This run uses the ASAP7 PDK with modified .lib files. The gates' delay, capacitance and power values were changed, so the results differ from those of the original ASAP7. The other PDK files (.lef, .gds, wire RC) are unchanged.

==> src/rtl/param_shift_register_if.sv <==
// Bus bundle for param_shift_register: parallel load, shift command and result/handshake signals.
// The sequencer side drives requests through master; the shift register consumes them through slave.
interface param_shift_register_if #(
  parameter int WIDTH = 8,
  parameter int AMT_W = 3
);
  logic [WIDTH-1:0] IN1;
  logic             LOAD_ENABLE;
  logic             START;
  logic [2:0]       MODE;
  logic [AMT_W-1:0] AMOUNT;
  logic             SERIAL_IN;
  logic [WIDTH-1:0] OUT;
  logic             FLAG;
  logic             BUSY;
  logic             DONE;
  logic             ZERO;

  modport master (
    output IN1, LOAD_ENABLE, START, MODE, AMOUNT, SERIAL_IN,
    input  OUT, FLAG, BUSY, DONE, ZERO
  );

  modport slave (
    input  IN1, LOAD_ENABLE, START, MODE, AMOUNT, SERIAL_IN,
    output OUT, FLAG, BUSY, DONE, ZERO
  );
endinterface

==> src/rtl/param_shift_register.sv <==
// WIDTH-bit register with parallel load and a multi-step shift/rotate engine.
// A START runs AMOUNT single-bit steps, one per clock, under a BUSY/DONE handshake.
module param_shift_register #(
  parameter int WIDTH = 8,
  parameter int AMT_W = 3
) (
  input  logic                  CLK,
  input  logic                  RESET,
  param_shift_register_if.slave bus
);

  localparam logic [2:0] MODE_LSL = 3'b001;
  localparam logic [2:0] MODE_LSR = 3'b010;
  localparam logic [2:0] MODE_ASR = 3'b011;
  localparam logic [2:0] MODE_ROL = 3'b100;
  localparam logic [2:0] MODE_ROR = 3'b101;

  localparam logic [AMT_W-1:0] CNT_ZERO = {AMT_W{1'b0}};
  localparam logic [AMT_W-1:0] CNT_ONE  = {{(AMT_W-1){1'b0}}, 1'b1};

  typedef enum logic [1:0] {
    IDLE  = 2'd0,
    SHIFT = 2'd1,
    FIN   = 2'd2
  } state_t;

  state_t           state_r;
  state_t           state_nxt_s;
  logic [WIDTH-1:0] out_r;
  logic [WIDTH-1:0] out_nxt_s;
  logic             flag_r;
  logic             flag_nxt_s;
  logic [2:0]       mode_r;
  logic [2:0]       mode_nxt_s;
  logic [AMT_W-1:0] cnt_r;
  logic [AMT_W-1:0] cnt_nxt_s;
  logic [WIDTH-1:0] step_out_s;
  logic             step_flag_s;
  logic             accept_s;
  logic             busy_s;
  logic             done_s;

  // New commands are only taken while not stepping (IDLE or FIN).
  assign accept_s = (state_r != SHIFT);

  // State and datapath registers; RESET abandons any operation in flight.
  always_ff @(posedge CLK) begin
    if (RESET) begin
      state_r <= IDLE;
      out_r   <= {WIDTH{1'b0}};
      flag_r  <= 1'b0;
      mode_r  <= 3'b000;
      cnt_r   <= CNT_ZERO;
    end else begin
      state_r <= state_nxt_s;
      out_r   <= out_nxt_s;
      flag_r  <= flag_nxt_s;
      mode_r  <= mode_nxt_s;
      cnt_r   <= cnt_nxt_s;
    end
  end

  // Next-state logic: load beats start, AMOUNT=0 skips straight to FIN.
  always_comb begin
    state_nxt_s = state_r;
    case (state_r)
      IDLE, FIN: begin
        if (bus.LOAD_ENABLE) begin
          state_nxt_s = IDLE;
        end else if (bus.START) begin
          state_nxt_s = (bus.AMOUNT == CNT_ZERO) ? FIN : SHIFT;
        end else begin
          state_nxt_s = IDLE;
        end
      end
      SHIFT: begin
        if (cnt_r == CNT_ONE) begin
          state_nxt_s = FIN;
        end else begin
          state_nxt_s = SHIFT;
        end
      end
      default: state_nxt_s = IDLE;
    endcase
  end

  // Single-bit step result for the latched mode.
  always_comb begin
    step_out_s  = out_r;
    step_flag_s = flag_r;
    case (mode_r)
      MODE_LSL: begin
        step_out_s  = {out_r[WIDTH-2:0], bus.SERIAL_IN};
        step_flag_s = out_r[WIDTH-1];
      end
      MODE_LSR: begin
        step_out_s  = {bus.SERIAL_IN, out_r[WIDTH-1:1]};
        step_flag_s = out_r[0];
      end
      MODE_ASR: begin
        step_out_s  = {out_r[WIDTH-1], out_r[WIDTH-1:1]};
        step_flag_s = out_r[0];
      end
      MODE_ROL: begin
        step_out_s  = {out_r[WIDTH-2:0], out_r[WIDTH-1]};
        step_flag_s = out_r[WIDTH-1];
      end
      MODE_ROR: begin
        step_out_s  = {out_r[0], out_r[WIDTH-1:1]};
        step_flag_s = out_r[0];
      end
      default: begin
        step_out_s  = out_r;
        step_flag_s = flag_r;
      end
    endcase
  end

  // Datapath next values: accept load/start when idle, otherwise run one step.
  always_comb begin
    out_nxt_s  = out_r;
    flag_nxt_s = flag_r;
    mode_nxt_s = mode_r;
    cnt_nxt_s  = cnt_r;
    if (accept_s) begin
      if (bus.LOAD_ENABLE) begin
        out_nxt_s  = bus.IN1;
        flag_nxt_s = 1'b0;
      end else if (bus.START) begin
        mode_nxt_s = bus.MODE;
        cnt_nxt_s  = bus.AMOUNT;
        flag_nxt_s = 1'b0;
      end else begin
        out_nxt_s  = out_r;
        flag_nxt_s = flag_r;
      end
    end else begin
      out_nxt_s  = step_out_s;
      flag_nxt_s = step_flag_s;
      cnt_nxt_s  = cnt_r - CNT_ONE;
    end
  end

  // Handshake outputs decoded from the registered state.
  always_comb begin
    busy_s = 1'b0;
    done_s = 1'b0;
    case (state_r)
      SHIFT:   busy_s = 1'b1;
      FIN:     done_s = 1'b1;
      default: begin
        busy_s = 1'b0;
        done_s = 1'b0;
      end
    endcase
  end

  assign bus.OUT  = out_r;
  assign bus.FLAG = flag_r;
  assign bus.BUSY = busy_s;
  assign bus.DONE = done_s;
  assign bus.ZERO = (out_r == {WIDTH{1'b0}});

endmodule

==> src/flat_wrapper.sv <==
// flat-port wrapper written by rule: the top's interface ports become plain ports
module param_shift_register_flat 
#(
  parameter int WIDTH = 8,
  parameter int AMT_W = 3
)
  (CLK, RESET, bus_IN1, bus_LOAD_ENABLE, bus_START, bus_MODE, bus_AMOUNT, bus_SERIAL_IN, bus_OUT, bus_FLAG, bus_BUSY, bus_DONE, bus_ZERO);
  param_shift_register_if #(.WIDTH(WIDTH), .AMT_W(AMT_W)) bus_i ();
  input  logic CLK;
  input  logic RESET;
  input wire logic [$bits(bus_i.IN1)-1:0] bus_IN1;
  input wire logic [$bits(bus_i.LOAD_ENABLE)-1:0] bus_LOAD_ENABLE;
  input wire logic [$bits(bus_i.START)-1:0] bus_START;
  input wire logic [$bits(bus_i.MODE)-1:0] bus_MODE;
  input wire logic [$bits(bus_i.AMOUNT)-1:0] bus_AMOUNT;
  input wire logic [$bits(bus_i.SERIAL_IN)-1:0] bus_SERIAL_IN;
  output wire logic [$bits(bus_i.OUT)-1:0] bus_OUT;
  output wire logic [$bits(bus_i.FLAG)-1:0] bus_FLAG;
  output wire logic [$bits(bus_i.BUSY)-1:0] bus_BUSY;
  output wire logic [$bits(bus_i.DONE)-1:0] bus_DONE;
  output wire logic [$bits(bus_i.ZERO)-1:0] bus_ZERO;
  assign bus_i.IN1 = bus_IN1;
  assign bus_i.LOAD_ENABLE = bus_LOAD_ENABLE;
  assign bus_i.START = bus_START;
  assign bus_i.MODE = bus_MODE;
  assign bus_i.AMOUNT = bus_AMOUNT;
  assign bus_i.SERIAL_IN = bus_SERIAL_IN;
  assign bus_OUT = bus_i.OUT;
  assign bus_FLAG = bus_i.FLAG;
  assign bus_BUSY = bus_i.BUSY;
  assign bus_DONE = bus_i.DONE;
  assign bus_ZERO = bus_i.ZERO;
  param_shift_register #(.WIDTH(WIDTH), .AMT_W(AMT_W)) u_core (.CLK(CLK), .RESET(RESET), .bus(bus_i));
endmodule
==> config.mk <==
export PLATFORM = asap7
export DESIGN_NAME = param_shift_register_flat
export DESIGN_NICKNAME = d
export VERILOG_FILES = /design/src/rtl/param_shift_register_if.sv /design/src/rtl/param_shift_register.sv /design/src/flat_wrapper.sv
export SDC_FILE = /design/constraint.sdc
export NUM_CORES = 1
export LEC_CHECK = 0
export BUFFER_PORTS_ARGS = -buffer_cell BUFx3_ASAP7_75t_R
export CORE_UTILIZATION = 58
export CORNER = TC
export DETAILED_ROUTE_END_ITERATION = 7
export PLACE_DENSITY = 0.94
export SYNTH_ARGS = -nofsm -noshare
export SYNTH_HDL_FRONTEND = slang
export SYNTH_SLANG_ARGS = --single-unit
export TC_NLDM_LIB_FILES = /design/modified/asap7sc7p5t_AO_RVT_TT_nldm_211120.lib /design/modified/asap7sc7p5t_INVBUF_RVT_TT_nldm_220122.lib /design/modified/asap7sc7p5t_OA_RVT_TT_nldm_211120.lib /design/modified/asap7sc7p5t_SIMPLE_RVT_TT_nldm_211120.lib /design/modified/asap7sc7p5t_SEQ_RVT_TT_nldm_220123.lib
==> constraint.sdc <==
# times in ps, capacitances in fF
create_clock -name CLK -period 850 [get_ports CLK]
set_input_delay 127.5 -clock CLK [delete_from_list [all_inputs] [get_ports CLK]]
set_output_delay 127.5 -clock CLK [all_outputs]
set_load 2 [all_outputs]
==> asap7_excerpts/config.mk <==
# From asap7/config.mk (excerpt)
# The design's config.mk overrides what is set with ?=.
export DONT_USE_CELLS          = *x1p*_ASAP7* *xp*_ASAP7*
export DONT_USE_CELLS          += SDF* ICG*
export IO_PLACER_H             ?= M4
export IO_PLACER_V             ?= M5
export MIN_ROUTING_LAYER       ?= M2
export MIN_CLK_ROUTING_LAYER   ?= M4
export MAX_ROUTING_LAYER       ?= M7
==> asap7_excerpts/tech.lef <==
# From asap7/lef/asap7_tech_1x_201209.lef (excerpt)
LAYER M2
  TYPE ROUTING ;
  DIRECTION HORIZONTAL ;
  WIDTH 0.018 ;
  PITCH 0.045 0.036 ;
END M2
LAYER M3
  TYPE ROUTING ;
  DIRECTION VERTICAL ;
  PITCH 0.036 ;
  WIDTH 0.018 ;
END M3
LAYER M4
  TYPE ROUTING ;
  DIRECTION HORIZONTAL ;
  PITCH 0.048 ;
  WIDTH 0.024 ;
END M4
LAYER M5
  TYPE ROUTING ;
  DIRECTION VERTICAL ;
  PITCH 0.048 ;
  WIDTH 0.024 ;
END M5
LAYER M6
  TYPE ROUTING ;
  DIRECTION HORIZONTAL ;
  PITCH 0.064 ;
  WIDTH 0.032 ;
END M6
LAYER M7
  TYPE ROUTING ;
  DIRECTION VERTICAL ;
  PITCH 0.064 ;
  WIDTH 0.032 ;
  TYPE ROUTING ;
  DIRECTION VERTICAL ;
END M7
# From asap7/lef/asap7sc7p5t_28_R_1x_220121a.lef (excerpt)
SITE asap7sc7p5t
  CLASS CORE ;
  SIZE 0.054 BY 0.270 ;
END asap7sc7p5t
==> asap7_excerpts/setRC.tcl <==
# From asap7/setRC.tcl (excerpt)
# kohm/um and fF/um, for estimates until the routed wires are extracted.
set_layer_rc -layer M2 -resistance 4.62311E-02 -capacitance 1.84542E-01
set_layer_rc -layer M3 -resistance 3.63251E-02 -capacitance 1.53955E-01
set_layer_rc -layer M4 -resistance 2.03083E-02 -capacitance 1.89434E-01
set_layer_rc -layer M5 -resistance 1.93005E-02 -capacitance 1.71593E-01
set_layer_rc -layer M6 -resistance 1.18619E-02 -capacitance 1.76146E-01
set_layer_rc -layer M7 -resistance 1.25311E-02 -capacitance 1.47030E-01
set_wire_rc -signal -resistance 3.23151E-02 -capacitance 1.73323E-01
set_wire_rc -clock -resistance 5.13971E-02 -capacitance 1.44549E-01
==> asap7_excerpts/modified/cells.lib <==
/* modified .lib (not the original values) */
/* Excerpt of the modified library that the flow read. It holds, for a selection of cell families,
   the type with the most total area after synthesis. It also covers part of the worst setup path
   after synthesis. Some of that path's arcs have their delay table, with only the index points near
   the path's slews and loads. The other tables are samples, cut to their first index points. All
   files have the units and conditions of the first. Other cells, attributes and tables are omitted.
   */
/* /design/modified/asap7sc7p5t_AO_RVT_TT_nldm_211120.lib (modified) */
library (asap7sc7p5t_AO_RVT_TT_nldm_211120) {
  delay_model : table_lookup;
  capacitive_load_unit (1,ff);
  leakage_power_unit : "1pW";
  time_unit : "1ps";
  voltage_unit : "1V";
  nom_voltage : 0.7;
  lu_table_template (delay_template_7x7_x1) {
    variable_1 : input_net_transition;
    variable_2 : total_output_net_capacitance;
  }
  power_lut_template (power_template_7x7_x1) {
    variable_1 : input_transition_time;
    variable_2 : total_output_net_capacitance;
  }
  cell (AO21x1_ASAP7_75t_R) {
    area : 0.08748;
    leakage_power () {
      value : 111.626;
    }
    pin (Y) {
      direction : output;
      function : "(A1 * A2) + (B)";
      timing () {
        related_pin : "A1";
        timing_sense : positive_unate;
        timing_type : combinational;
        cell_rise (delay_template_7x7_x1) {
          index_1 ("5, 10, 20");
          index_2 ("0.72, 1.44, 2.88");
          values ( \
            "16.8285, 20.1315, 26.1334", \
            "17.9467, 21.2481, 27.2445", \
            "20.0007, 23.3056, 29.3142" \
          );
        }
      }
      internal_power () {
        related_pin : "B";
        when : "(!A1 * !A2)";
        rise_power (power_template_7x7_x1) {
          index_1 ("5, 10, 20");
          index_2 ("0.72, 1.44, 2.88");
          values ( \
            "0.16778, 0.174509, 0.180019", \
            "0.160874, 0.167223, 0.172935", \
            "0.154108, 0.159459, 0.166667" \
          );
        }
      }
    }
    pin (A1) {
      direction : input;
      capacitance : 0.461501;
    }
    pin (A2) {
      direction : input;
      capacitance : 0.473117;
    }
    pin (B) {
      direction : input;
      capacitance : 0.473712;
    }
  }
}
/* /design/modified/asap7sc7p5t_INVBUF_RVT_TT_nldm_220122.lib (modified) */
library (asap7sc7p5t_INVBUF_RVT_TT_nldm_211120) {
  lu_table_template (delay_template_7x7_x1) {
    variable_1 : input_net_transition;
    variable_2 : total_output_net_capacitance;
  }
  cell (BUFx6f_ASAP7_75t_R) {
    area : 0.1458;
    leakage_power () {
      value : 544.332;
    }
    pin (Y) {
      direction : output;
      function : "A";
      timing () {
        related_pin : "A";
        timing_sense : positive_unate;
        timing_type : combinational;
        cell_fall (delay_template_7x7_x1) {
          index_1 ("10, 20, 40");
          index_2 ("2.88, 5.76");
          values ( \
            "15.3866, 17.3445", \
            "18.4965, 20.4266", \
            "23.7281, 25.754" \
          );
        }
      }
    }
    pin (A) {
      direction : input;
      capacitance : 0.82998;
    }
  }
  cell (INVx1_ASAP7_75t_R) {
    area : 0.04374;
    leakage_power () {
      value : 85.9468;
    }
    pin (Y) {
      direction : output;
      function : "!A";
      timing () {
        related_pin : "A";
        timing_sense : negative_unate;
        timing_type : combinational;
        cell_fall (delay_template_7x7_x1) {
          index_1 ("80, 160");
          index_2 ("2.88, 5.76, 11.52");
          values ( \
            "27.8851, 39.5997, 57.1504", \
            "37.267, 53.5318, 77.3885" \
          );
        }
      }
    }
    pin (A) {
      direction : input;
      capacitance : 0.551736;
    }
  }
}
/* /design/modified/asap7sc7p5t_OA_RVT_TT_nldm_211120.lib (modified) */
library (asap7sc7p5t_OA_RVT_TT_nldm_211120) {
  lu_table_template (delay_template_7x7_x1) {
    variable_1 : input_net_transition;
    variable_2 : total_output_net_capacitance;
  }
  power_lut_template (power_template_7x7_x1) {
    variable_1 : input_transition_time;
    variable_2 : total_output_net_capacitance;
  }
  cell (OA211x2_ASAP7_75t_R) {
    area : 0.11664;
    leakage_power () {
      value : 182.213;
    }
    pin (Y) {
      direction : output;
      function : "(A1 * B * C) + (A2 * B * C)";
      timing () {
        related_pin : "A1";
        timing_sense : positive_unate;
        timing_type : combinational;
        cell_rise (delay_template_7x7_x1) {
          index_1 ("5, 10");
          index_2 ("1.44, 2.88");
          values ( \
            "26.8307, 31.1006", \
            "28.2677, 32.5431" \
          );
        }
      }
      internal_power () {
        related_pin : "C";
        when : "(!A1 * A2 * B)";
        rise_power (power_template_7x7_x1) {
          index_1 ("5, 10, 20");
          index_2 ("1.44, 2.88");
          values ( \
            "0.200696, 0.207288", \
            "0.198594, 0.205335", \
            "0.197097, 0.203321" \
          );
        }
      }
    }
    pin (A1) {
      direction : input;
      capacitance : 0.492973;
    }
    pin (A2) {
      direction : input;
      capacitance : 0.522077;
    }
    pin (B) {
      direction : input;
      capacitance : 0.39775;
    }
    pin (C) {
      direction : input;
      capacitance : 0.408499;
    }
  }
}
/* /design/modified/asap7sc7p5t_SIMPLE_RVT_TT_nldm_211120.lib (modified) */
library (asap7sc7p5t_SIMPLE_RVT_TT_nldm_211120) {
  lu_table_template (delay_template_7x7_x1) {
    variable_1 : input_net_transition;
    variable_2 : total_output_net_capacitance;
  }
  cell (AND3x1_ASAP7_75t_R) {
    area : 0.08748;
    leakage_power () {
      value : 128.973;
    }
    pin (Y) {
      direction : output;
      function : "(A * B * C)";
      timing () {
        related_pin : "A";
        timing_sense : positive_unate;
        timing_type : combinational;
        cell_rise (delay_template_7x7_x1) {
          index_1 ("5, 10, 20");
          index_2 ("0.72, 1.44");
          values ( \
            "29.3503, 34.4187", \
            "31.0867, 36.2185", \
            "34.9272, 39.9115" \
          );
        }
      }
    }
    pin (A) {
      direction : input;
      capacitance : 0.513087;
    }
    pin (B) {
      direction : input;
      capacitance : 0.481123;
    }
    pin (C) {
      direction : input;
      capacitance : 0.480492;
    }
  }
  cell (NAND2x1_ASAP7_75t_R) {
    area : 0.08748;
    leakage_power () {
      value : 159.662;
    }
    pin (Y) {
      direction : output;
      function : "(!A) + (!B)";
      timing () {
        related_pin : "A";
        timing_sense : negative_unate;
        timing_type : combinational;
        cell_rise (delay_template_7x7_x1) {
          index_1 ("40, 80");
          index_2 ("1.44, 2.88, 5.76, 11.52");
          values ( \
            "34.942, 44.3604, 60.3358, 91.4893", \
            "48.0895, 60.6539, 80.5187, 112.645" \
          );
        }
      }
    }
    pin (A) {
      direction : input;
      capacitance : 0.841656;
    }
    pin (B) {
      direction : input;
      capacitance : 0.841781;
    }
  }
  cell (NOR2x1_ASAP7_75t_R) {
    area : 0.08748;
    leakage_power () {
      value : 147.713;
    }
    pin (Y) {
      direction : output;
      function : "(!A * !B)";
      timing () {
        related_pin : "A";
        timing_sense : negative_unate;
        timing_type : combinational;
        cell_rise (delay_template_7x7_x1) {
          index_1 ("5, 10");
          index_2 ("0.72, 1.44");
          values ( \
            "9.49606, 12.3667", \
            "11.0345, 13.9278" \
          );
        }
      }
    }
    pin (A) {
      direction : input;
      capacitance : 1.05143;
    }
    pin (B) {
      direction : input;
      capacitance : 1.06804;
    }
  }
  cell (OR3x1_ASAP7_75t_R) {
    area : 0.08748;
    leakage_power () {
      value : 126.447;
    }
    pin (Y) {
      direction : output;
      function : "(A) + (B) + (C)";
      timing () {
        related_pin : "A";
        timing_sense : positive_unate;
        timing_type : combinational;
        cell_rise (delay_template_7x7_x1) {
          index_1 ("5, 10");
          index_2 ("0.72, 1.44");
          values ( \
            "9.44634, 11.6191", \
            "10.6361, 12.8048" \
          );
        }
      }
    }
    pin (A) {
      direction : input;
      capacitance : 0.414056;
    }
    pin (B) {
      direction : input;
      capacitance : 0.387143;
    }
    pin (C) {
      direction : input;
      capacitance : 0.387344;
    }
  }
  cell (XNOR2x2_ASAP7_75t_R) {
    area : 0.16038;
    leakage_power () {
      value : 255.46;
    }
    pin (Y) {
      direction : output;
      function : "(A * B) + (!A * !B)";
      timing () {
        related_pin : "A";
        timing_sense : positive_unate;
        timing_type : combinational;
        when : "B";
        cell_rise (delay_template_7x7_x1) {
          index_1 ("5, 10");
          index_2 ("1.44, 2.88, 5.76");
          values ( \
            "24.5785, 28.7265, 35.8499", \
            "25.8744, 30.0219, 37.1467" \
          );
        }
      }
    }
    pin (A) {
      direction : input;
      capacitance : 0.826757;
    }
    pin (B) {
      direction : input;
      capacitance : 0.799296;
    }
  }
}
/* /design/modified/asap7sc7p5t_SEQ_RVT_TT_nldm_220123.lib (modified) */
library (asap7sc7p5t_SEQ_RVT_TT_nldm_220123) {
  lu_table_template (delay_template_7x7) {
    variable_1 : input_net_transition;
    variable_2 : total_output_net_capacitance;
  }
  power_lut_template (passive_power_template_7x1) {
    variable_1 : input_transition_time;
  }
  cell (DFFHQNx1_ASAP7_75t_R) {
    area : 0.2916;
    leakage_power () {
      value : 195.276;
    }
    pin (QN) {
      direction : output;
      function : "IQN";
      timing () {
        related_pin : "CLK";
        timing_sense : non_unate;
        timing_type : rising_edge;
        cell_fall (delay_template_7x7) {
          index_1 ("5, 10, 20");
          index_2 ("1.44, 2.88, 5.76");
          values ( \
            "67.843, 78.9862, 95.6374", \
            "70.1711, 81.3154, 97.9671", \
            "74.5568, 85.6988, 102.355" \
          );
        }
      }
    }
    pin (CLK) {
      direction : input;
      capacitance : 0.398778;
      internal_power () {
        when : "(!D * !QN)";
        fall_power (passive_power_template_7x1) {
          index_1 ("5, 10");
          values ( \
            "0.849279, 0.844199" \
          );
        }
      }
    }
    pin (D) {
      direction : input;
      capacitance : 0.46941;
    }
    ff (IQN,IQNN) {
      clocked_on : "CLK";
      next_state : "!D";
    }
  }
}
The following results are with the modified .lib, not the original.
# The excerpt's cells in the synthesized netlist

Instances and area:

| cell type                     | count | total area (um^2) |
|---|---|---|
| DFFHQNx1                      | 17    | 4.957 |
| OA211x2                       | 16    | 1.866 |
| AO21x1                        | 21    | 1.837 |
| NAND2x1                       | 14    | 1.225 |
| INVx1                         | 20    | 0.875 |
| BUFx6f                        | 4     | 0.583 |
| OR3x1                         | 6     | 0.525 |
| AND3x1                        | 5     | 0.437 |
| NOR2x1                        | 2     | 0.175 |
| XNOR2x2                       | 1     | 0.160 |
| types not in the excerpt (17) | 38    | 4.359 |
| total                         | 144   | 17.000 |

# Worst setup path after synthesis, arc by arc

OpenSTA, ideal clock, no wires.

Kind: flip-flop to output port
Clock arrival at the launching flip-flop: 0.0 ps

Arc by arc:

| cell type | pins      | edge in and out | input slew (ps) | fanout | load (fF) | arc delay (ps) |
|---|---|---|---|---|---|---|
| DFFHQNx1  | CLK -> QN | rise -> fall    | 0.0             | 5      | 2.85      | 76.4 |
| NAND2x1   | A -> Y    | fall -> rise    | 46.6            | 10     | 5.68      | 63.2 |
| INVx1     | A -> Y    | rise -> fall    | 84.5            | 5      | 3.03      | 29.0 |
| BUFx6f    | A -> Y    | fall -> fall    | 32.9            | 10     | 5.46      | 23.6 |

Data arrival time: 192.3 ps
Data required time: 722.5 ps
Slack: 530.2 ps

The following results are with the modified .lib, not the original.
==> results by group <==
Detailed routing
  – DR vias: 1,387
  – Antenna viol nets, final: 0
  – Drt first pass iters: 2
  – Vias/cell: 6.733
  – Drt drc: 0
  – DR WL/cell: 1.549 µm
  – Routed WL: 319 µm
  – 1st-iter DRT viols: 45

Cells and area
  – Layout Cells excl Fill: 206
  – Antenna Cells: 0
  – Final Net Count: 188
  – Share of layout cells above drive strength 1: 0.3929
  – Final instance area: 19.80 µm²
  – Area Overhead vs Synth: 16.47%

Clocking
  – Root buf cell: BUFx2
  – H-tree depth: 1
  – CTS sink cnt: 17
  – Worst-case clock buffer depth: 2
  – CTS Hold Bufs: 0
  – CTS buffer count: 3
  – Resized cells post-CTS: 0
  – CTS tree: done
  – Post-CTS setup buffers: 0
  – Worst-path clk slew: 25 ps
  – Worst-skew pair later-pin latency: 36 ps

Synth
  – Synth Net Count: 163
  – Cell Area, Synth: 17.00 µm²
  – Area contributors post-synth: DFFHQNx1 29%, OA211x2 11%, AO21x1 11%
  – Seq/Total Area, Yosys: 0.2916
  – Synth top cells by count: 21 x AO21x1, 20 x INVx1, 17 x DFFHQNx1
  – Top FF cell, synth: DFFHQNx1
  – Post-synth top area share: 0.2916
  – Yosys cell types: 27
  – Synth Register Bits: 17
  – Cell taking the most area after synthesis: DFFHQNx1
  – Avg Cell Area, Syn: 0.1181 µm²
  – Yosys warns: 1
  – Top-count cell post-synth: AO21x1
  – Ys async rst share: 0
  – Post-Syn Instances: 144

Timing
  – Final setup vio count: 0
  – Final Hold Viols: 0
  – Setup TNS: 0 ps
  – Setup ws final: 397.3 ps
  – Max-slew violations: 0
  – Tcrit/Tclk final: 0.5326
  – Final Skew: 2.986 ps
  – Worst slew margin: 0.4836
  – Fmax achieved: 2.209 GHz
  – RSZ-0062 raised after global routing: false
  – Tmin final: 452.7 ps
  – Slew @ Worst Pin: 165.2 ps

Power
  – Pwr dens: 3875 nW/µm²
  – Seq pwr share: 0.542
  – Lkg Pwr: 0.02035 µW
  – P_int: 58.83 µW
  – P_sw: 17.87 µW
  – Combinational share of power: 0.299
  – Maximum VDD drop: 1765 µV
  – Clock Power Share: 0.159
  – Sw Share: 0.2329
  – Overall power: 76.72 µW

Worst setup path
  – CP max stage delay: 84 ps
  – Worst R2R End: u_core.bus.OUT[7]$_SDFFE_PP0P_
  – CP max FO: 19
  – Kind of critical path: reg2out
  – FF-to-FF setup slack: 472 ps
  – CP endpoint kind: output port
  – Reg-to-reg startpoint: u_core.state_r[0]$_SDFF_PP0_
  – Slowest-stage cell, CP: NAND2x1
  – Worst EP required: 723 ps
  – Crit path top cell by count: INVx1
  – Crit path cell chain: INVx1 > NAND2x1 > INVx1 > BUFx3
  – Worst setup SP type: flop
  – Worst EP arrival: 325 ps
  – R2R depth: 6

GRT
  – First-pass GRT wire length: 562 µm
  – GRT overflow: 0
  – All-Layer GR Usage: 0.07362
  – Vias in the first global route: 1,340
  – Largest net degree at the start of global routing: 20

Place
  – Placed cell area: 19.48 µm²
  – Routability Congestion: 0.4752
  – Pre-CTS setup slack: 449.5 ps
  – IO Port Bufs: 30
  – Cell count after placement: 202
  – HPWL Detailed: 250.6 µm

Min path
  – Worst Hold Path EP: u_core.bus.FLAG$_SDFFE_PP0P_
  – Hold Crit Depth: 2
  – Worst Hold Launch: u_core.bus.FLAG$_SDFFE_PP0P_
  – Worst hold-check path type: reg2reg

Status
  – Outcome: finished clean

Floorplan
  – DIE HEIGHT: 7.413 µm
  – DIE WIDTH: 7.413 µm
  – Die ar.: 54.95 µm²
  – Initial core utilization: 0.6199
  – Cell Rows: 19
  – # IOs: 31
  – Area of the core: 27.43 µm²

Flow run
  – Maxcap violations: 0
[layout by cell type (no fill, tap or decap), drive strengths merged]
cell and count:
AND2 3, AND3 5, AND4 4, AND5 1, AO21 21, AO221 1
AO32 3, AOI21 5, BUF 34, DFFHQN 17, INV 20, NAND2 14
NAND3 1, NOR2 2, OA21 5, OA211 16, OAI21 1, OAI22 1
OR2 3, OR3 6, OR4 3, XNOR2 1, XOR2 1
[logic make-up after synthesis]
logic type,after synthesis,synth area share
buffers and inverters,30,0.1252
AND/OR/NAND/NOR,42,0.2376
flip-flops,17,0.2916
XOR/XNOR,2,0.01887
AO/OA/AOI/OAI,53,0.3268
[power by group through the flow]
stage / registers (µW) / logic [µW] / clock network [µW]
floorplan: 41.9 / 20.1 / 0
global placement: 43.0 / 22.7 / 0
detailed placement: 43.0 / 22.9 / 0
CTS: 41.6 / 23.0 / 12.2
global route: 41.8 / 24.0 / 12.8
finish: 41.6 / 22.9 / 12.2
[state kept, by name, summed over array words and instances (netlist names)]
register / flops
u_core.cnt_r: 3
u_core.bus.FLAG: 1
u_core.bus.OUT: 8
u_core.mode_r: 3
u_core.state_r: 2
[layer usage]
layer | routed length [µm] | vias to the layer above | global-route usage
M1 | - | 555 | -
M2 | 114 | 714 | 0.1611
M3 | 157 | 98 | 0.1476
M4 | 32 | 20 | 0.02266
M5 | 14 | 0 | 0.02610
M6 | 0 | 0 | 0
M7 | 0 | - | 0
[how the worst max path moves through the flow]
| stage | start | end | slack, ps |
|---|---|---|---|
| final | u_core.state_r[0]$_SDFF_PP0_ | bus_BUSY | 397 |
| after detailed placement | u_core.state_r[0]$_SDFF_PP0_ | bus_BUSY | 450 |
| after global routing | u_core.state_r[0]$_SDFF_PP0_ | bus_BUSY | 381 |
| after CTS | u_core.state_r[0]$_SDFF_PP0_ | bus_BUSY | 404 |
| after global placement | u_core.state_r[1]$_SDFF_PP0_ | bus_BUSY | 457 |
| after floorplan | u_core.state_r[1]$_SDFF_PP0_ | bus_BUSY | 530 |
[critical path, delay by kind of cell (launching register included)]
kind                   cells  cell delay [ps]
buffers and inverters      3              118
and+or+nand+nor            1               84
DFF                        1               83
[metrics by stage]
stage | hold slack [ps] | utilization
after detailed placement | 85.87 | 0.7103
final | 85.74 | 0.7220
after global placement | 85.72 | 0.7103
after CTS | 85.70 | 0.7220
after floorplan | 82.25 | -
after global routing | 87.64 | 0.7220
[cell type report]
class	count	area (µm²)
Timing Repair Buffer	30	2.624
Inverter	20	0.8748
Clock buffer	4	0.3208
Tap cell	38	1.108
Multi-Input combinational cell	97	9.914
Sequential cell	17	4.957
Fill cell	157	7.625
(Power assumes the default switching activity.)
